This design was run with a modified .lib file in place of the original IHP SG13G2 PDK's. Gate delays, capacitances and power were changed (see the excerpt below), so these are not the results of the original IHP SG13G2. The PDK's .lef, .gds and wire RC files are unchanged.

`src/rtl/adex_isi_logger.sv`:
```
// Inter-spike interval logger: counts neuron-update ticks between spikes, buffers ISIs in a FIFO
// and serves them MSB-nibble first on a strobe handshake. Optional burst counter: ADEX_ISI_BURST_DETECT_EN.
module adex_isi_logger #(
  parameter int               ISI_W     = 12,
  parameter int               DEPTH     = 8,
  parameter logic [ISI_W-1:0] BURST_THR = 12'd8
) (
  input  logic                     clk,
  input  logic                     reset,
  input  logic                     enable,
  input  logic                     tick_in,
  input  logic                     spike_in,
  input  logic                     clear,
  input  logic                     rd_req,
  output logic [3:0]               rd_nibble,
  output logic                     rd_valid,
  output logic [$clog2(DEPTH):0]   fifo_count,
  output logic                     overflow,
  output logic [7:0]               burst_cnt
);

  localparam int NIBS  = ISI_W / 4;
  localparam int NIB_W = (NIBS > 1) ? $clog2(NIBS) : 1;
  localparam int PTR_W = $clog2(DEPTH);
  localparam int CNT_W = PTR_W + 1;
  localparam logic [ISI_W-1:0] ISI_MAX  = '1;
  localparam logic [NIB_W-1:0] NIB_LAST = NIB_W'(NIBS - 1);
  localparam logic [CNT_W-1:0] FULL_CNT = CNT_W'(DEPTH);

  typedef enum logic {S_ARMED, S_COUNT} state_t;

  state_t           state, state_nxt;
  logic [ISI_W-1:0] isi_cnt, isi_nxt, isi_inc, push_val;
  logic             push, push_ok, drop, rd_fire, pop;

  logic [ISI_W-1:0] mem [DEPTH];
  logic [PTR_W-1:0] wr_ptr, rd_ptr;
  logic [CNT_W-1:0] count;
  logic [NIB_W-1:0] nib_idx, nib_sel;
  logic [ISI_W-1:0] head_sh;

  assign isi_inc = (isi_cnt == ISI_MAX) ? ISI_MAX : isi_cnt + ISI_W'(1);

  always_comb begin
    state_nxt = state;
    isi_nxt   = isi_cnt;
    push      = 1'b0;
    push_val  = isi_cnt;
    if (!enable) begin
      state_nxt = S_ARMED;
      isi_nxt   = '0;
    end else begin
      case (state)
        S_ARMED: begin
          isi_nxt = '0;
          if (spike_in) state_nxt = S_COUNT;
        end
        S_COUNT: begin
          if (tick_in) isi_nxt = isi_inc;
          // A tick coincident with the spike belongs to the interval being closed.
          if (spike_in) begin
            push     = 1'b1;
            push_val = tick_in ? isi_inc : isi_cnt;
            isi_nxt  = '0;
          end
        end
        default: begin
          state_nxt = S_ARMED;
          isi_nxt   = '0;
        end
      endcase
    end
  end

  always_ff @(posedge clk) begin
    if (reset || clear) begin
      state   <= S_ARMED;
      isi_cnt <= '0;
    end else begin
      state   <= state_nxt;
      isi_cnt <= isi_nxt;
    end
  end

  assign rd_fire = rd_req && (count != '0) && !clear;
  assign pop     = rd_fire && (nib_idx == NIB_LAST);
  // A full FIFO still accepts a push when the head leaves in the same cycle.
  assign push_ok = push && !clear && ((count != FULL_CNT) || pop);
  assign drop    = push && !clear && !push_ok;

  assign nib_sel = NIB_LAST - nib_idx;
  assign head_sh = mem[rd_ptr] >> {nib_sel, 2'b00};

  always_ff @(posedge clk) begin
    if (push_ok) mem[wr_ptr] <= push_val;
  end

  always_ff @(posedge clk) begin
    if (reset) begin
      wr_ptr    <= '0;
      rd_ptr    <= '0;
      count     <= '0;
      nib_idx   <= '0;
      overflow  <= 1'b0;
      rd_valid  <= 1'b0;
      rd_nibble <= 4'h0;
    end else if (clear) begin
      wr_ptr   <= '0;
      rd_ptr   <= '0;
      count    <= '0;
      nib_idx  <= '0;
      overflow <= 1'b0;
      rd_valid <= 1'b0;
    end else begin
      rd_valid <= rd_fire;
      if (rd_fire) begin
        rd_nibble <= head_sh[3:0];
        nib_idx   <= pop ? '0 : nib_idx + NIB_W'(1);
      end
      if (push_ok) wr_ptr <= wr_ptr + PTR_W'(1);
      if (pop)     rd_ptr <= rd_ptr + PTR_W'(1);
      if (push_ok && !pop)      count <= count + CNT_W'(1);
      else if (pop && !push_ok) count <= count - CNT_W'(1);
      if (drop) overflow <= 1'b1;
    end
  end

  assign fifo_count = count;

`ifdef ADEX_ISI_BURST_DETECT_EN
  logic [7:0] burst_q;

  always_ff @(posedge clk) begin
    if (reset || clear) begin
      burst_q <= 8'd0;
    end else if (push_ok && (push_val < BURST_THR) && (burst_q != 8'hFF)) begin
      burst_q <= burst_q + 8'd1;
    end
  end

  assign burst_cnt = burst_q;
`else
  logic unused_burst_thr;
  assign unused_burst_thr = ^BURST_THR;
  assign burst_cnt        = 8'd0;
`endif

endmodule

```
`config.mk`:
```
export PLATFORM = ihp-sg13g2
export DESIGN_NAME = adex_isi_logger
export DESIGN_NICKNAME = d
export VERILOG_FILES = /design/src/rtl/adex_isi_logger.sv
export SDC_FILE = /design/constraint.sdc
export NUM_CORES = 1
export LEC_CHECK = 0
export ABC_AREA = 1
export BUFFER_PORTS_ARGS = -buffer_cell sg13g2_buf_1
export CAP_MARGIN = 20
export CORE_AREA = 25 25 204 207
export DETAILED_ROUTE_END_ITERATION = 10
export DIE_AREA = 0 0 229 232
export HOLD_SLACK_MARGIN = 0.05
export LIB_FILES = /design/modified/sg13g2_stdcell_typ_1p20V_25C.lib
export MAX_ROUTING_LAYER = Metal4
export SLEW_MARGIN = 20
export SYNTH_ARGS = -nofsm -noshare
export SYNTH_HDL_FRONTEND = slang
export SYNTH_SLANG_ARGS = --single-unit
```
`constraint.sdc`:
```
create_clock -name clk -period 1.3 [get_ports clk]
set_input_delay 0.195 -clock clk [delete_from_list [all_inputs] [get_ports clk]]
set_output_delay 0.195 -clock clk [all_outputs]
set_load 0.02 [all_outputs]
```
`ihp-sg13g2_excerpts/config.mk`:
```
# Some lines of ihp-sg13g2/config.mk
# A value set with ?= is a default, which the design's own settings replace.
export DONT_USE_CELLS += \
sg13g2_lgcp_1 \
sg13g2_sighold \
sg13g2_slgcp_1 \
sg13g2_dfrbp_2
export IO_PLACER_V ?= Metal2
export IO_PLACER_H ?= Metal3
export CORE_MARGIN ?= 17.5
export PLACE_DENSITY ?= 0.65
export MIN_ROUTING_LAYER    ?= Metal2
export MAX_ROUTING_LAYER    ?= Metal5
```
`ihp-sg13g2_excerpts/tech.lef`:
```
# Some lines of ihp-sg13g2/lef/sg13g2_tech.lef
LAYER Metal2
  TYPE ROUTING ;
  DIRECTION VERTICAL ;
  PITCH 0.48 ;
  WIDTH 0.20 ;
END Metal2
LAYER Metal3
  TYPE ROUTING ;
  DIRECTION HORIZONTAL ;
  PITCH 0.42 ;
  WIDTH 0.20 ;
END Metal3
LAYER Metal4
  TYPE ROUTING ;
  DIRECTION VERTICAL ;
  PITCH 0.48 ;
  WIDTH 0.20 ;
END Metal4
LAYER Metal5
  TYPE ROUTING ;
  DIRECTION HORIZONTAL ;
  PITCH 0.42 ;
  WIDTH 0.20 ;
END Metal5
# Some lines of ihp-sg13g2/lef/sg13g2_stdcell.lef
SITE CoreSite
  CLASS CORE ;
  SIZE 0.48 BY 3.78 ;
END CoreSite
```
`ihp-sg13g2_excerpts/setRC.tcl`:
```
# Some lines of ihp-sg13g2/setRC.tcl
# kohm/um and pF/um, for estimates until the routed wires are extracted.
set_layer_rc -layer Metal2 -resistance 2.53519E-03 -capacitance 1.69121E-04
set_layer_rc -layer Metal3 -resistance 1.54329E-03 -capacitance 1.82832E-04
set_layer_rc -layer Metal4 -resistance 6.31424E-04 -capacitance 1.66454E-04
set_layer_rc -layer Metal5 -resistance 6.84051E-04 -capacitance 8.57431E-05
set_wire_rc -signal -resistance 2.07259E-03 -capacitance 1.73072E-04
set_wire_rc -clock -resistance 2.48603E-03 -capacitance 1.44812E-04
```
`ihp-sg13g2_excerpts/modified/cells.lib`:
```
/* Modified .lib (not the original IHP SG13G2 values) */
/* Excerpt of the modified library that the flow read. Cells: for some kinds of gate, the type with
   the most total area after synthesis (run 1). Some cells of the worst setup path after synthesis
   (run 1) are included. Delay tables are given for some arcs of that path, cut to the rows and
   columns near its slews and loads. Further tables are examples, with their first few index points
   only. Everything else is left out. */
/* /design/modified/sg13g2_stdcell_typ_1p20V_25C.lib (modified) */
library (sg13g2_stdcell_typ_1p20V_25C) {
  delay_model : table_lookup;
  capacitive_load_unit (1,pf);
  leakage_power_unit : "1pW";
  time_unit : "1ns";
  voltage_unit : "1V";
  nom_voltage : 1.2;
  power_lut_template (POWER_7x7ds1) {
    variable_1 : input_transition_time;
    variable_2 : total_output_net_capacitance;
  }
  lu_table_template (TIMING_DELAY_7x7ds1) {
    variable_1 : input_net_transition;
    variable_2 : total_output_net_capacitance;
  }
  power_lut_template (passive_POWER_7x1ds1) {
    variable_1 : input_transition_time;
  }
  cell (sg13g2_a21oi_1) {
    area : 9.072;
    cell_leakage_power : 100.74;
    pin (Y) {
      direction : "output";
      function : "!((A1*A2)+B1)";
      max_capacitance : 0.3;
      timing () {
        related_pin : "A1";
        timing_sense : negative_unate;
        timing_type : combinational;
        cell_rise (TIMING_DELAY_7x7ds1) {
          index_1 ("0.0186, 0.0966");
          index_2 ("0.001, 0.0234, 0.039");
          values ( \
            "0.0656743, 0.250184, 0.37623", \
            "0.101707, 0.295627, 0.422267" \
          );
        }
      }
    }
    pin (A1) {
      direction : "input";
      capacitance : 0.002381;
    }
    pin (A2) {
      direction : "input";
      capacitance : 0.0024091;
    }
    pin (B1) {
      direction : "input";
      capacitance : 0.00227385;
    }
  }
  cell (sg13g2_and3_1) {
    area : 12.7008;
    cell_leakage_power : 112.93;
    pin (X) {
      direction : "output";
      function : "(A*B*C)";
      max_capacitance : 0.3;
      timing () {
        related_pin : "A";
        timing_sense : positive_unate;
        timing_type : combinational;
        cell_rise (TIMING_DELAY_7x7ds1) {
          index_1 ("0.0186, 0.0966, 0.174");
          index_2 ("0.001, 0.0234, 0.039");
          values ( \
            "0.0701223, 0.129096, 0.163387", \
            "0.094926, 0.154298, 0.188814", \
            "0.112982, 0.173552, 0.208085" \
          );
        }
      }
    }
    pin (A) {
      direction : "input";
      capacitance : 0.00258643;
    }
    pin (B) {
      direction : "input";
      capacitance : 0.0025647;
    }
    pin (C) {
      direction : "input";
      capacitance : 0.00257293;
    }
  }
  cell (sg13g2_buf_8) {
    area : 23.5872;
    cell_leakage_power : 464.102;
    pin (X) {
      direction : "output";
      function : "A";
      max_capacitance : 2.4;
      timing () {
        related_pin : "A";
        timing_sense : positive_unate;
        timing_type : combinational;
        cell_rise (TIMING_DELAY_7x7ds1) {
          index_1 ("0.0966, 0.174, 0.3294");
          index_2 ("0.001, 0.1872");
          values ( \
            "0.0852474, 0.152602", \
            "0.107631, 0.176773", \
            "0.139998, 0.213201" \
          );
        }
      }
    }
    pin (A) {
      direction : "input";
      capacitance : 0.00830881;
    }
  }
  cell (sg13g2_dfrbpq_1) {
    area : 48.9888;
    cell_leakage_power : 387.992;
    pin (Q) {
      direction : "output";
      function : "IQ";
      max_capacitance : 0.3;
      timing () {
        related_pin : "CLK";
        timing_sense : non_unate;
        timing_type : rising_edge;
        cell_rise (TIMING_DELAY_7x7ds1) {
          index_1 ("0.0186, 0.0966");
          index_2 ("0.0234, 0.039");
          values ( \
            "0.276945, 0.33109", \
            "0.324627, 0.378918" \
          );
        }
      }
    }
    pin (CLK) {
      direction : "input";
      capacitance : 0.00240962;
      internal_power () {
        rise_power (passive_POWER_7x1ds1) {
          index_1 ("0.0186, 0.0966");
          values ( \
            "0.0141399, 0.0136454" \
          );
        }
      }
    }
    pin (D) {
      direction : "input";
      capacitance : 0.00123507;
    }
    pin (RESET_B) {
      direction : "input";
      capacitance : 0.00442539;
    }
    ff (IQ,IQN) {
      clear : "RESET_B'";
      clocked_on : "CLK";
      next_state : "D";
    }
  }
  cell (sg13g2_inv_1) {
    area : 5.4432;
    cell_leakage_power : 59.223;
    pin (Y) {
      direction : "output";
      function : "!(A)";
      max_capacitance : 0.3;
    }
    pin (A) {
      direction : "input";
      capacitance : 0.00272408;
    }
  }
  cell (sg13g2_inv_4) {
    area : 10.8864;
    pin (Y) {
      direction : "output";
      function : "!(A)";
      max_capacitance : 1.2;
      timing () {
        related_pin : "A";
        timing_sense : negative_unate;
        timing_type : combinational;
        cell_fall (TIMING_DELAY_7x7ds1) {
          index_1 ("0.0186, 0.0966");
          index_2 ("0.001, 0.0936");
          values ( \
            "0.0174031, 0.0771623", \
            "0.0342189, 0.125914" \
          );
        }
      }
    }
    pin (A) {
      direction : "input";
      capacitance : 0.01066;
    }
  }
  cell (sg13g2_mux2_1) {
    area : 18.144;
    cell_leakage_power : 169.974;
    pin (X) {
      direction : "output";
      function : "(!S*A0)+(S*A1)";
      max_capacitance : 0.3;
      timing () {
        related_pin : "A0";
        timing_sense : positive_unate;
        timing_type : combinational;
        cell_rise (TIMING_DELAY_7x7ds1) {
          index_1 ("0.0186, 0.0966");
          index_2 ("0.001, 0.0234, 0.039");
          values ( \
            "0.087094, 0.164946, 0.213881", \
            "0.126244, 0.204463, 0.253504" \
          );
        }
      }
    }
    pin (A0) {
      direction : "input";
      capacitance : 0.0025303;
    }
    pin (A1) {
      direction : "input";
      capacitance : 0.002625;
    }
    pin (S) {
      direction : "input";
      capacitance : 0.00459578;
    }
  }
  cell (sg13g2_nand2_1) {
    area : 7.2576;
    cell_leakage_power : 90.9951;
    pin (Y) {
      direction : "output";
      function : "!(A*B)";
      max_capacitance : 0.3;
      internal_power () {
        related_pin : "B";
        rise_power (POWER_7x7ds1) {
          index_1 ("0.0186, 0.0966, 0.174");
          index_2 ("0.001, 0.0234, 0.039");
          values ( \
            "0.00283886, 0.00305358, 0.00301766", \
            "0.00261685, 0.00285547, 0.00286303", \
            "0.00278616, 0.00276572, 0.00281973" \
          );
        }
      }
    }
    pin (A) {
      direction : "input";
      capacitance : 0.00282821;
    }
    pin (B) {
      direction : "input";
      capacitance : 0.00291856;
    }
  }
  cell (sg13g2_nand2b_2) {
    area : 14.5152;
    pin (Y) {
      direction : "output";
      function : "!(!A_N*B)";
      max_capacitance : 0.6;
      timing () {
        related_pin : "B";
        timing_sense : negative_unate;
        timing_type : combinational;
        cell_rise (TIMING_DELAY_7x7ds1) {
          index_1 ("0.0186, 0.0966, 0.174");
          index_2 ("0.001, 0.0468");
          values ( \
            "0.0157899, 0.0674775", \
            "0.0301597, 0.100801", \
            "0.0371494, 0.126986" \
          );
        }
      }
    }
    pin (A_N) {
      direction : "input";
      capacitance : 0.00215569;
    }
    pin (B) {
      direction : "input";
      capacitance : 0.00550335;
    }
  }
  cell (sg13g2_nand3_1) {
    area : 9.072;
    pin (Y) {
      direction : "output";
      function : "!(A*B*C)";
      max_capacitance : 0.3;
      timing () {
        related_pin : "C";
        timing_sense : negative_unate;
        timing_type : combinational;
        cell_fall (TIMING_DELAY_7x7ds1) {
          index_1 ("0.0186, 0.0966, 0.174");
          index_2 ("0.001, 0.0234");
          values ( \
            "0.0445779, 0.15016", \
            "0.0646565, 0.174535", \
            "0.0779134, 0.195143" \
          );
        }
      }
    }
    pin (A) {
      direction : "input";
      capacitance : 0.00282217;
    }
    pin (B) {
      direction : "input";
      capacitance : 0.0029493;
    }
    pin (C) {
      direction : "input";
      capacitance : 0.00291959;
    }
  }
  cell (sg13g2_nor2_2) {
    area : 10.8864;
    pin (Y) {
      direction : "output";
      function : "!(A+B)";
      max_capacitance : 0.3;
      timing () {
        related_pin : "A";
        timing_sense : negative_unate;
        timing_type : combinational;
        cell_fall (TIMING_DELAY_7x7ds1) {
          index_1 ("0.174, 0.3294, 0.6408");
          index_2 ("0.001, 0.0234");
          values ( \
            "0.0593036, 0.112601", \
            "0.077216, 0.150906", \
            "0.101295, 0.205399" \
          );
        }
      }
    }
    pin (A) {
      direction : "input";
      capacitance : 0.00609349;
    }
    pin (B) {
      direction : "input";
      capacitance : 0.00588454;
    }
  }
  cell (sg13g2_nor3_2) {
    area : 16.3296;
    cell_leakage_power : 194.996;
    pin (Y) {
      direction : "output";
      function : "!(A+B+C)";
      max_capacitance : 0.6;
    }
    pin (A) {
      direction : "input";
      capacitance : 0.00604767;
    }
    pin (B) {
      direction : "input";
      capacitance : 0.00603939;
    }
    pin (C) {
      direction : "input";
      capacitance : 0.00585044;
    }
  }
  cell (sg13g2_o21ai_1) {
    area : 9.072;
    cell_leakage_power : 75.984;
    pin (Y) {
      direction : "output";
      function : "!((A1+A2)*B1)";
      max_capacitance : 0.3;
      timing () {
        related_pin : "A1";
        timing_sense : negative_unate;
        timing_type : combinational;
        cell_rise (TIMING_DELAY_7x7ds1) {
          index_1 ("0.0186, 0.0966");
          index_2 ("0.001, 0.0234");
          values ( \
            "0.0888992, 0.297424", \
            "0.126813, 0.340523" \
          );
        }
      }
      internal_power () {
        related_pin : "B1";
        rise_power (POWER_7x7ds1) {
          index_1 ("0.0186, 0.0966, 0.174");
          index_2 ("0.001, 0.0234");
          values ( \
            "0.00189875, 0.00247455", \
            "0.0017268, 0.00220992", \
            "0.00189305, 0.00204774" \
          );
        }
      }
    }
    pin (A1) {
      direction : "input";
      capacitance : 0.00316926;
    }
    pin (A2) {
      direction : "input";
      capacitance : 0.00314016;
    }
    pin (B1) {
      direction : "input";
      capacitance : 0.00301705;
    }
  }
  cell (sg13g2_or2_2) {
    area : 10.8864;
    cell_leakage_power : 159.713;
    pin (X) {
      direction : "output";
      function : "(A+B)";
      max_capacitance : 0.6;
      timing () {
        related_pin : "A";
        timing_sense : positive_unate;
        timing_type : combinational;
        cell_rise (TIMING_DELAY_7x7ds1) {
          index_1 ("0.0186, 0.0966");
          index_2 ("0.001, 0.0468, 0.078");
          values ( \
            "0.0739009, 0.153388, 0.201844", \
            "0.120015, 0.200355, 0.248792" \
          );
        }
      }
    }
    pin (A) {
      direction : "input";
      capacitance : 0.00245609;
    }
    pin (B) {
      direction : "input";
      capacitance : 0.00228363;
    }
  }
  cell (sg13g2_tiehi) {
    area : 7.2576;
    cell_leakage_power : 58.6468;
    pin (L_HI) {
      direction : "output";
      function : "1";
    }
  }
  cell (sg13g2_xnor2_1) {
    area : 14.5152;
    cell_leakage_power : 105.174;
    pin (Y) {
      direction : "output";
      function : "!(A^B)";
      max_capacitance : 0.3;
      timing () {
        related_pin : "A";
        timing_sense : non_unate;
        timing_type : combinational;
        cell_rise (TIMING_DELAY_7x7ds1) {
          index_1 ("0.0186, 0.0966");
          index_2 ("0.001, 0.0234");
          values ( \
            "0.0707149, 0.24234", \
            "0.106519, 0.284158" \
          );
        }
      }
    }
    pin (A) {
      direction : "input";
      capacitance : 0.00584666;
    }
    pin (B) {
      direction : "input";
      capacitance : 0.00529184;
    }
  }
}
```
(results with the modified .lib)
# Cells and area after synthesis (run 1), for the excerpt's cell types
[synth_cell_usage]
columns = ["lib_cell", "count", "area_um2"]
rows = [
  ["dfrbpq_1", 130, 6368.5],
  ["nand2_1", 282, 2046.6],
  ["nand3_1", 120, 1088.6],
  ["o21ai_1", 62, 562.5],
  ["inv_1", 88, 479.0],
  ["a21oi_1", 33, 299.4],
  ["buf_8", 10, 235.9],
  ["nor3_2", 9, 147.0],
  ["inv_4", 9, 98.0],
  ["nor2_2", 7, 76.2],
  ["nand2b_2", 2, 29.0],
  ["xnor2_1", 2, 29.0],
  ["mux2_1", 1, 18.1],
  ["and3_1", 1, 12.7],
  ["or2_2", 1, 10.9],
  ["tiehi", 1, 7.3],
  ["other types (15)", 129, 1139.4],
  ["all cells", 887, 12648.2],
]

# Worst setup path after synthesis (run 1), arc by arc
# Ideal clock, no wire load.
[synth_launch]
path_kind = "reg2reg"
launch_clk_at_ns = 0.0000
[synth_path_arcs]
columns = ["lib_cell", "arc", "edges", "input_transition_ns", "fanout", "output_load_pF", "cell_delay_ns"]
rows = [
  ["dfrbpq_1", "CLK->Q", "rise->rise", 0.0000, 6, 0.0369, 0.3125],
  ["nor2_2", "A->Y", "rise->fall", 0.1966, 3, 0.0084, 0.0804],
  ["nand3_1", "A->Y", "fall->rise", 0.0529, 2, 0.0057, 0.0400],
  ["nand3_1", "A->Y", "rise->fall", 0.0386, 1, 0.0034, 0.0512],
  ["buf_4", "A->X", "fall->fall", 0.0444, 7, 0.0210, 0.0807],
  ["nand2b_2", "B->Y", "fall->rise", 0.0288, 2, 0.0087, 0.0268],
  ["nand2_2", "A->Y", "rise->fall", 0.0286, 3, 0.0138, 0.0463],
  ["nor2_2", "B->Y", "fall->rise", 0.0455, 2, 0.0164, 0.0830],
  ["inv_4", "A->Y", "rise->fall", 0.0828, 3, 0.0141, 0.0435],
  ["nor3_2", "C->Y", "fall->rise", 0.0296, 6, 0.0320, 0.1792],
  ["buf_8", "A->X", "rise->rise", 0.2185, 10, 0.0304, 0.1280],
  ["nand3_1", "C->Y", "rise->fall", 0.0342, 1, 0.0028, 0.0571],
  ["nand2_1", "A->Y", "fall->rise", 0.0405, 1, 0.0012, 0.0229],
]
[synth_path_end]
t_arrival_ns = 1.1515
required_ns = 1.1572
setup_slack_ns = 0.0057

(results with the modified .lib)
==> results of run 1 <==
cells by family after synthesis:
family,Yosys count,synth area share
simple gates,501,0.3269
buf+inv,155,0.09554
flops,130,0.5035
compound gates,96,0.06914
xor+xnor,2,0.002295
other cells,2,0.001148
mux,1,0.001435
worst register-to-register path, stage delays in order (launching register included):
cell and delay (ns):
sg13g2_dfrbpq_2 0.23, sg13g2_nand2_2 0.05, sg13g2_nor2_2 0.06, sg13g2_nand3_1 0.10, sg13g2_nor3_2 0.14, sg13g2_buf_1 0.10
sg13g2_nand3_1 0.07, sg13g2_nand3_1 0.05, sg13g2_nand3_1 0.06, sg13g2_o21ai_1 0.10, sg13g2_buf_8 0.14, sg13g2_nand2_2 0.05
sg13g2_nand2_2 0.03
layout make-up:
cell class / count / area share
multi-input combinational: 600 / 0.3137
timing repair buffer: 170 / 0.1086
inverter: 102 / 0.03846
sequential: 130 / 0.3864
tie: 138 / 0.06066
clock buffer: 51 / 0.09220
sequential cells by signal, indices dropped and copies added, names as in the netlist, named ones only:
signal      cells
rd_valid        1
nib_idx         2
overflow        1
wr_ptr          3
isi_cnt        12
mem            96
state           1
rd_nibble       4
fifo_count      4
rd_ptr          3
per-stage QoR:
step           total power [µW]  std cells  setup TNS (ns)  area (µm²)
2_1_floorplan              7030       1023               0       13640
3_3_place_gp               7050       1096               0       14330
3_5_place_dp               7051       1096       -0.005204       14330
4_1_cts                   11950       1149               0       15890
5_1_grt                   12190       1191          -3.647       16510
6_report                  11910       1191               0       16510
power groups by stage:
stage,sequential [µW],clock (µW),combinational (µW)
floorplan,6940,0,93.3
global placement,6940,0,114
detailed placement,6940,0,114
CTS,6890,4940,118
global route,6890,5150,150
finish,6890,4880,130
cells in the mapped netlist:
library cell	instances	share of area
sg13g2_buf_4	5	0.0057
sg13g2_nand2b_2	2	0.0023
sg13g2_nor2b_1	5	0.0036
sg13g2_xnor2_1	2	0.0023
sg13g2_a21oi_1	33	0.024
sg13g2_or2_2	1	0.00086
sg13g2_nor2_2	7	0.0060
sg13g2_inv_1	88	0.038
sg13g2_buf_8	10	0.019
sg13g2_or2_1	1	0.00072
sg13g2_nand2b_1	44	0.032
sg13g2_nand4_1	6	0.0052
sg13g2_nor3_2	9	0.012
sg13g2_buf_2	6	0.0043
sg13g2_nor2_1	12	0.0069
sg13g2_tiehi	1	0.00057
sg13g2_and2_1	1	0.00072
sg13g2_inv_2	5	0.0029
sg13g2_dfrbpq_1	130	0.50
sg13g2_buf_1	32	0.018
sg13g2_inv_4	9	0.0077
sg13g2_nor3_1	1	0.00072
sg13g2_mux2_1	1	0.0014
sg13g2_nand3_1	120	0.086
sg13g2_and3_1	1	0.0010
sg13g2_nand2_1	282	0.16
sg13g2_o21ai_1	62	0.044
sg13g2_nor2b_2	1	0.0010
sg13g2_nand2_2	8	0.0069
sg13g2_a21o_1	1	0.0010
sg13g2_tielo	1	0.00057
layer usage:
layer	vias up	global-route usage	routed length, µm
Metal1	3376	-	-
Metal2	2722	0.1522	13220
Metal3	152	0.1005	10700
Metal4	0	0.001140	893
Metal5	-	-	0
final timing paths:
check	from	endpoint	slack (ns)	cells past startpoint
setup / recovery	isi_cnt[8]	mem[2][0]	0.0008	12
hold / removal	spike_in	state	0.09	3
hold reg to reg	mem[2][2]	mem[2][2]	0.31	2
setup reg to reg	isi_cnt[8]	mem[2][0]	0.0008	12
timing repair:
item                                   4_1_cts  5_1_grt
gates resized for setup                      1       77
endpoints found under the hold margin        2        0
cloned                                       0        0
hold buffers                                 2        0
setup buffers                                0       43
pin swaps                                    0       22
setup endpoints to repair                    1      103
==> flow_summary.toml, run 1 <==
[sta]
worst-slew-pin-transition_ns = 0.3330
final-max-slew-violation-count = 0
final_count_of_hold_timing_violations = 0
rsz0062_at_grt = "yes"
fanout_violations = 1
fin_crit_ns = 1.299
fin_hold_ws_ns = 0.08536
clock.fmax_ghz = 0.7697
period_share = 0.9994
final_critical_path_setup_slack_ns = 0.0007975
slew_headroom = 0.8672
clock_skew_ns = 0.006314
setup-violations-final = 0

[worst_setup_path]
slowest_stage_delay_cp_ns = 0.23
critical_path.cell_chain = "nand2_2 -> nor2_2 -> nand3_1 -> nor3_2 -> buf_1 -> nand3_1 -> nand3_1 -> nand3_1 -> o21ai_1 -> buf_8 -> nand2_2 -> nand2_2"
criticalPathCategory = "reg -> reg"
start_kind = "flop"
critical_path.most_common_cell = "sg13g2_nand3_1"
endpoint_kind = "flop"
worst-endpoint-required_ns = 1.48
critical_path.max_fanout = 8
critical_path_arrival_ns = 1.48
slowest_stage = "sg13g2_dfrbpq_2"
timing.critical_path.buf_inv = 2
critical-path-top-delay-family = "simple AND/OR/NAND/NOR gates"

[min_path]
holdCritPathClass = "in -> reg"

[logic_synthesis]
synth_warnings = 1
syn-cell-area_um2 = 12650
synthesis.area_per_instance_um2 = 14.26
sequential_to_total_area_share_from_yosys_stat = 0.5035
synthCells = 887
synth-seq-cells = 130
ys_types = 31

[power_and_ir_drop]
power.switching_uw = 1498
switching_share = 0.1258
portion_of_total_power_attributed_to_sequential_cells = 0.579
pwr-share-clk = 0.410
cellLeakagePower_uw = 1.015
peak_ir_drop_on_the_vdd_network_uv = 19690
cellInternalPower_uw = 10410
pwr_density_cell_nw_per_um2 = 721.1
combinationalPowerShare = 0.011

[routing]
wl_um = 24810
drcViolationCount = 0
detail_route.first_pass.iterations = 4
number_of_nets_with_antenna_violations_after_routing = 0
wl_per_cell_um = 20.83
vias = 6250
vias_per_cell = 5.248
drt_iter0_markers = 279

[outcome]
result_of_the_run = "complete, but fails checks"
violations = "max-fanout violations"

[die]
number_of_cell_rows = 47
initial_utilization = 0.3987
n_tap_cell = 0
die_w_um = 229
design.portCount = 25
fp.dieArea_um2 = 53130
core_area_um2 = 31720
die_h_um = 232

[placement]
placement.setup.worst_slack_ns = -0.004716
gp_routability_congestion = 0.5573
port_buffers = 16
hpwlAfterDp_um = 17910

[grt]
grt_start_max_net_pins = 17
grt_usage = 0.08586
grt_first_pass_wirelength_um = 38310
grt.overflow.total = 0
first_global_vias = 6183
antenna_found_initial = 0

[final_layout]
n_fill_cell = 1825
area_growth_syn_to_layout_pct = 30.54
most_common_library_cell_in_the_layout_ignoring_fill_and_taps = "sg13g2_nand2_1"
antenna-diode-count = 0
design.final.nets = 1198
layout_cell_share_with_drive_strength_beyond_1 = 0.1654
seq_area_um2 = 6379
final_cell_mix = "sg13g2_nand2_1, sg13g2_tiehi, sg13g2_dfrbpq_1, sg13g2_nand3_1, sg13g2_buf_1"
multi_input_area_um2 = 5180
fin_util = 0.5205

[clock_tree]
insertion_delay_ns = 0.33
numCtsBuffers = 49
cts.clk_slew.worst_paths_ns = 0.02
clk_path_buf_depth = 3
cts.root.buffer_cell = "sg13g2_buf_8"
cts.sink_count = 130
clock_tree.htree_level_count = 5
clock_tree_from_tritoncts = "built"

[flow_run]
maxCapViolations = 0
(Power assumes the default switching activity.)
==> inputs of run 2 (changes only) <==
--- a/config.mk
+++ b/config.mk
@@ -7,13 +7,13 @@
 export LEC_CHECK = 0
 export ABC_AREA = 1
 export BUFFER_PORTS_ARGS = -buffer_cell sg13g2_buf_1
-export CAP_MARGIN = 20
 export CORE_AREA = 25 25 204 207
 export DETAILED_ROUTE_END_ITERATION = 10
 export DIE_AREA = 0 0 229 232
 export HOLD_SLACK_MARGIN = 0.05
 export LIB_FILES = /design/modified/sg13g2_stdcell_typ_1p20V_25C.lib
 export MAX_ROUTING_LAYER = Metal4
+export PLACE_DENSITY = 0.69
 export SLEW_MARGIN = 20
 export SYNTH_ARGS = -nofsm -noshare
 export SYNTH_HDL_FRONTEND = slang
(results with the modified .lib)
==> flow_summary.toml, run 2 (synthesized netlist as in run 1, its figures left out) <==
[worst_setup_path]
endpoint_kind = "flop"
criticalPathCategory = "reg -> reg"
critical_path_arrival_ns = 1.51
start_kind = "flop"
worst-endpoint-required_ns = 1.48
critical_path.max_fanout = 8

[clock_tree]
clk_path_buf_depth = 3
clock_tree.htree_level_count = 5
cts.clk_slew.worst_paths_ns = 0.02
insertion_delay_ns = 0.33
cts.sink_count = 130
cts.root.buffer_cell = "sg13g2_buf_8"
numCtsBuffers = 49
clock_tree_from_tritoncts = "built"

[routing]
routed-wl-metal3_um = 10190
wl_um = 24710
wl_per_cell_um = 20.92
wl_metal4_um = 513
routedLengthmetal2_um = 14000
drcViolationCount = 0
vias_per_cell = 5.170
drt_iter0_markers = 279
detail_route.first_pass.iterations = 5
number_of_nets_with_antenna_violations_after_routing = 0
vias = 6106

[grt]
grt_start_max_net_pins = 17
antenna_found_initial = 0
grt_usage = 0.08681
first_global_vias = 6235
grt_first_pass_wirelength_um = 39030
grt.overflow.total = 0

[die]
die_w_um = 229
core_area_um2 = 31720
die_h_um = 232
number_of_cell_rows = 47
design.portCount = 25
initial_utilization = 0.3987
fp.dieArea_um2 = 53130
n_tap_cell = 0

[power_and_ir_drop]
pwr_density_cell_nw_per_um2 = 714.1
cellLeakagePower_uw = 1.003
peak_ir_drop_on_the_vdd_network_uv = 36150

[final_layout]
largest_reg_flops = 96
final_cell_mix = "sg13g2_nand2_1, sg13g2_tiehi, sg13g2_dfrbpq_1, sg13g2_nand3_1, sg13g2_buf_1"
design.final.nets = 1188
most_common_library_cell_in_the_layout_ignoring_fill_and_taps = "sg13g2_nand2_1"
largest_register = "mem"
n_fill_cell = 1846
antenna-diode-count = 0
layout_cell_share_with_drive_strength_beyond_1 = 0.2176
largest_registers = "mem (96), isi_cnt (12)"
area_growth_syn_to_layout_pct = 31.70

[sta]
period_share = 1.019
final_count_of_hold_timing_violations = 0
setup-violations-final = 20
worst-slew-pin-transition_ns = 0.3128
final_critical_path_setup_slack_ns = -0.02486
rsz0062_at_grt = "yes"
fin_crit_ns = 1.325
final-max-slew-violation-count = 0
final.setup.tns_ns = -0.2736
slew_headroom = 0.8752
fanout_violations = 1
clock.fmax_ghz = 0.7548
clock_skew_ns = 0.005002

[placement]
gp_routability_congestion = 0.5779
placement.setup.worst_slack_ns = -0.07505
port_buffers = 16
hpwlAfterDp_um = 18010

[outcome]
result_of_the_run = "complete, but fails checks"
violations = "max-fanout violations, negative setup slack"

[min_path]
holdCritPathClass = "in -> reg"

[flow_run]
maxCapViolations = 0
==> run 2: cell types whose count changed in the layout (fill, tap and decap cells not counted), sizes merged <==
cell | previous run | this run
buf | 219 | 209
==> run 2: metal layers <==
| layer | up-vias | part of all wire | global-route usage |
|---|---|---|---|
| Metal2 | 2663 | 0.57 | 0.1596 |
| Metal3 | 81 | 0.41 | 0.09805 |
| Metal4 | 0 | 0.021 | 0 |
| Metal5 | - | 0 | - |
| Metal1 | 3362 | - | - |
==> run 2: worst max-delay path, cell delays in order (launching register included) <==
cell and delay (ns):
sg13g2_dfrbpq_1 0.23, sg13g2_inv_2 0.05, sg13g2_nor3_2 0.12, sg13g2_nand2_2 0.08, sg13g2_nor3_2 0.12, sg13g2_buf_1 0.09
sg13g2_buf_2 0.08, sg13g2_nand2_2 0.03, sg13g2_o21ai_1 0.06, sg13g2_o21ai_1 0.13, sg13g2_buf_4 0.13, sg13g2_nand2_2 0.03
sg13g2_nand2_2 0.03
==> run 2: path summary, 6_finish.rpt <==
path,endpoint,startpoint,slack [ns],cells past startpoint
min,state,spike_in,0.09,3
min reg2reg,mem[2][0],mem[2][0],0.32,2
max,mem[7][5],isi_cnt[1],-0.02,12
max reg2reg,mem[7][5],isi_cnt[1],-0.02,12
==> run 2: repair_timing <==
action / in CTS / in global routing
endpoints found under the hold margin: 1 / 1
hold buffers: 1 / 1
pin swaps: 0 / 30
endpoints found under the setup margin: 8 / 105
setup buffers: 1 / 31
gates resized for setup: 0 / 123
==> run 2: cell type report <==
cell class | count | area, µm² | share of cell area
Clock buffer | 51 | 1522 | 0.09138
Inverter | 102 | 624.2 | 0.03747
Multi-Input combinational cell | 600 | 5405 | 0.3245
Sequential cell | 130 | 6378 | 0.3829
Tie cell | 138 | 1002 | 0.06012
Timing Repair Buffer | 160 | 1727 | 0.1037
==> run 2: where the power goes <==
group	switching, µW	total [µW]	internal (µW)
clock network	1390	4870	3480
logic	94.2	131	36.8
registers	3.35	6890	6890
==> run 2: through the flow <==
step                      power (µW)  std cells  hold slack, ns  utilization  cell area (µm²)
final                          11900       1181         0.09452       0.5251            16660
after global routing           12170       1181         0.09893       0.5251            16660
after global placement          7048       1096          0.3061       0.4538            14400
after detailed placement        7052       1096          0.3091       0.4538            14400
after floorplan                 7030       1023          0.2578            -            13640
after CTS                      11930       1149         0.05057       0.5028            15950
==> inputs of run 3 (changes only) <==
--- a/config.mk
+++ b/config.mk
@@ -8,6 +8,7 @@
 export ABC_AREA = 1
 export BUFFER_PORTS_ARGS = -buffer_cell sg13g2_buf_1
 export CORE_AREA = 25 25 204 207
+export CTS_BUF_LIST = sg13g2_buf_8
 export DETAILED_ROUTE_END_ITERATION = 10
 export DIE_AREA = 0 0 229 232
 export HOLD_SLACK_MARGIN = 0.05
(results with the modified .lib)
==> flow_summary.toml, run 3 (synthesized netlist as in run 1, its figures left out) <==
[die]
fp.dieArea_um2 = 53130
design.portCount = 25
number_of_cell_rows = 47
n_tap_cell = 0
die_w_um = 229
initial_utilization = 0.3987
die_h_um = 232
core_area_um2 = 31720

[final_layout]
final_cell_mix = "sg13g2_nand2_1, sg13g2_tiehi, sg13g2_dfrbpq_1, sg13g2_nand3_1, sg13g2_buf_1"
design.final.nets = 1209
final_non_filler_cells = 1202
most_common_library_cell_in_the_layout_ignoring_fill_and_taps = "sg13g2_nand2_1"
area_growth_syn_to_layout_pct = 30.97
largest_registers = "mem (96), isi_cnt (12)"
largest_register = "mem"
fin_util = 0.5222
antenna-diode-count = 0
layout_cell_share_with_drive_strength_beyond_1 = 0.2063
largest_reg_flops = 96

[clock_tree]
numCtsBuffers = 49
clock_tree.htree_level_count = 5
clk_path_buf_depth = 3
clock_tree_from_tritoncts = "built"
cts.sink_count = 130
insertion_delay_ns = 0.27
cts.clk_slew.worst_paths_ns = 0.02
postCtsHoldBufs = 0
cts.root.buffer_cell = "sg13g2_buf_8"

[grt]
first_global_vias = 6230
antenna_found_initial = 0
grt.overflow.total = 0
grt_start_max_net_pins = 17
grt_usage = 0.08651
grt_first_pass_wirelength_um = 38920

[sta]
fin_hold_ws_ns = 0.1231
setup-violations-final = 9
period_share = 1.012
clock_skew_ns = 0.005148
fin_crit_ns = 1.315
final-max-slew-violation-count = 0
slew_headroom = 0.8742
fanout_violations = 1
clock.fmax_ghz = 0.7602
rsz0062_at_grt = "yes"
final_critical_path_setup_slack_ns = -0.01536
worst-slew-pin-transition_ns = 0.3154
final_count_of_hold_timing_violations = 0
final.setup.tns_ns = -0.08192

[worst_setup_path]
critical_path_arrival_ns = 1.44
critical_path.max_fanout = 8
worst-endpoint-required_ns = 1.42
criticalPathCategory = "reg -> reg"
endpoint_kind = "flop"
start_kind = "flop"

[routing]
drcViolationCount = 0
wl_per_cell_um = 20.76
drt_iter0_markers = 312
detail_route.first_pass.iterations = 4
vias_per_cell = 5.169
wl_um = 24950
vias = 6213
number_of_nets_with_antenna_violations_after_routing = 0

[placement]
gp_routability_congestion = 0.5779
port_buffers = 16
placement.setup.worst_slack_ns = -0.07505
hpwlAfterDp_um = 18010
dp_cells = 1096

[power_and_ir_drop]
peak_ir_drop_on_the_vdd_network_uv = 9341
pwr_density_cell_nw_per_um2 = 656.7
cellLeakagePower_uw = 1.003

[flow_run]
maxCapViolations = 0

[min_path]
holdCritPathClass = "in -> reg"

[outcome]
result_of_the_run = "complete, but fails checks"
violations = "max-fanout violations, negative setup slack"
[run 3: cell types whose count changed in the layout (fill, tap and decap cells not counted), sizes merged]
cell,before,now
buf,209,230
dlygate4sd3,2,0
inv,102,104
[run 3: final cells by class]
type                       count  area (µm²)
clock inverter                 2       10.89
tie                          138        1002
multi-input combinational    600        5360
inverter                     102       642.3
sequential                   130        6378
clock buffer                  49        1156
timing repair buffer         181        2018
fill                        1864       15160
[run 3: worst paths after layout]
kind / startpoint / endpoint / slack, ns / cells after the start
max: isi_cnt[0] / mem[0][5] / -0.02 / 10
min: reset / rd_valid / 0.12 / 2
max reg2reg: isi_cnt[0] / mem[0][5] / -0.02 / 10
min reg2reg: mem[6][9] / mem[6][9] / 0.31 / 2
[run 3: through the flow]
stage | power, µW | instance area, µm²
after floorplan | 7030 | 13640
after global placement | 7048 | 14400
after detailed placement | 7052 | 14400
after CTS | 10910 | 15580
after global routing | 11140 | 16570
final | 10880 | 16570
[run 3: where the power goes]
group | total, µW | internal (µW) | switching (µW)
Sequential | 6890 | 6890 | 3.30
Clock | 3860 | 2620 | 1240
Combinational | 129 | 34.4 | 94.2
[run 3: layer usage]
| metal | routed length (µm) | up-vias | track usage |
|---|---|---|---|
| Metal2 | 14010 | 2701 | 0.1562 |
| Metal3 | 10220 | 110 | 0.09850 |
| Metal1 | - | 3402 | - |
| Metal5 | 0 | - | - |
| Metal4 | 716 | 0 | 0.001792 |
[run 3: repair_timing]
action / CTS / global route
setup buffers: 1 / 54
setup endpoints to repair: 8 / 105
pin swaps: 0 / 26
resized for setup: 0 / 133
[run 3: critical path, stage by stage, from the launching register on]
cell and delay (ns):
sg13g2_dfrbpq_1 0.23, sg13g2_inv_2 0.04, sg13g2_nor3_2 0.12, sg13g2_nand2_2 0.07, sg13g2_buf_1 0.08, sg13g2_nor2_2 0.06
sg13g2_o21ai_1 0.13, sg13g2_o21ai_1 0.19, sg13g2_buf_4 0.18, sg13g2_nand2_1 0.05, sg13g2_nand2_1 0.02
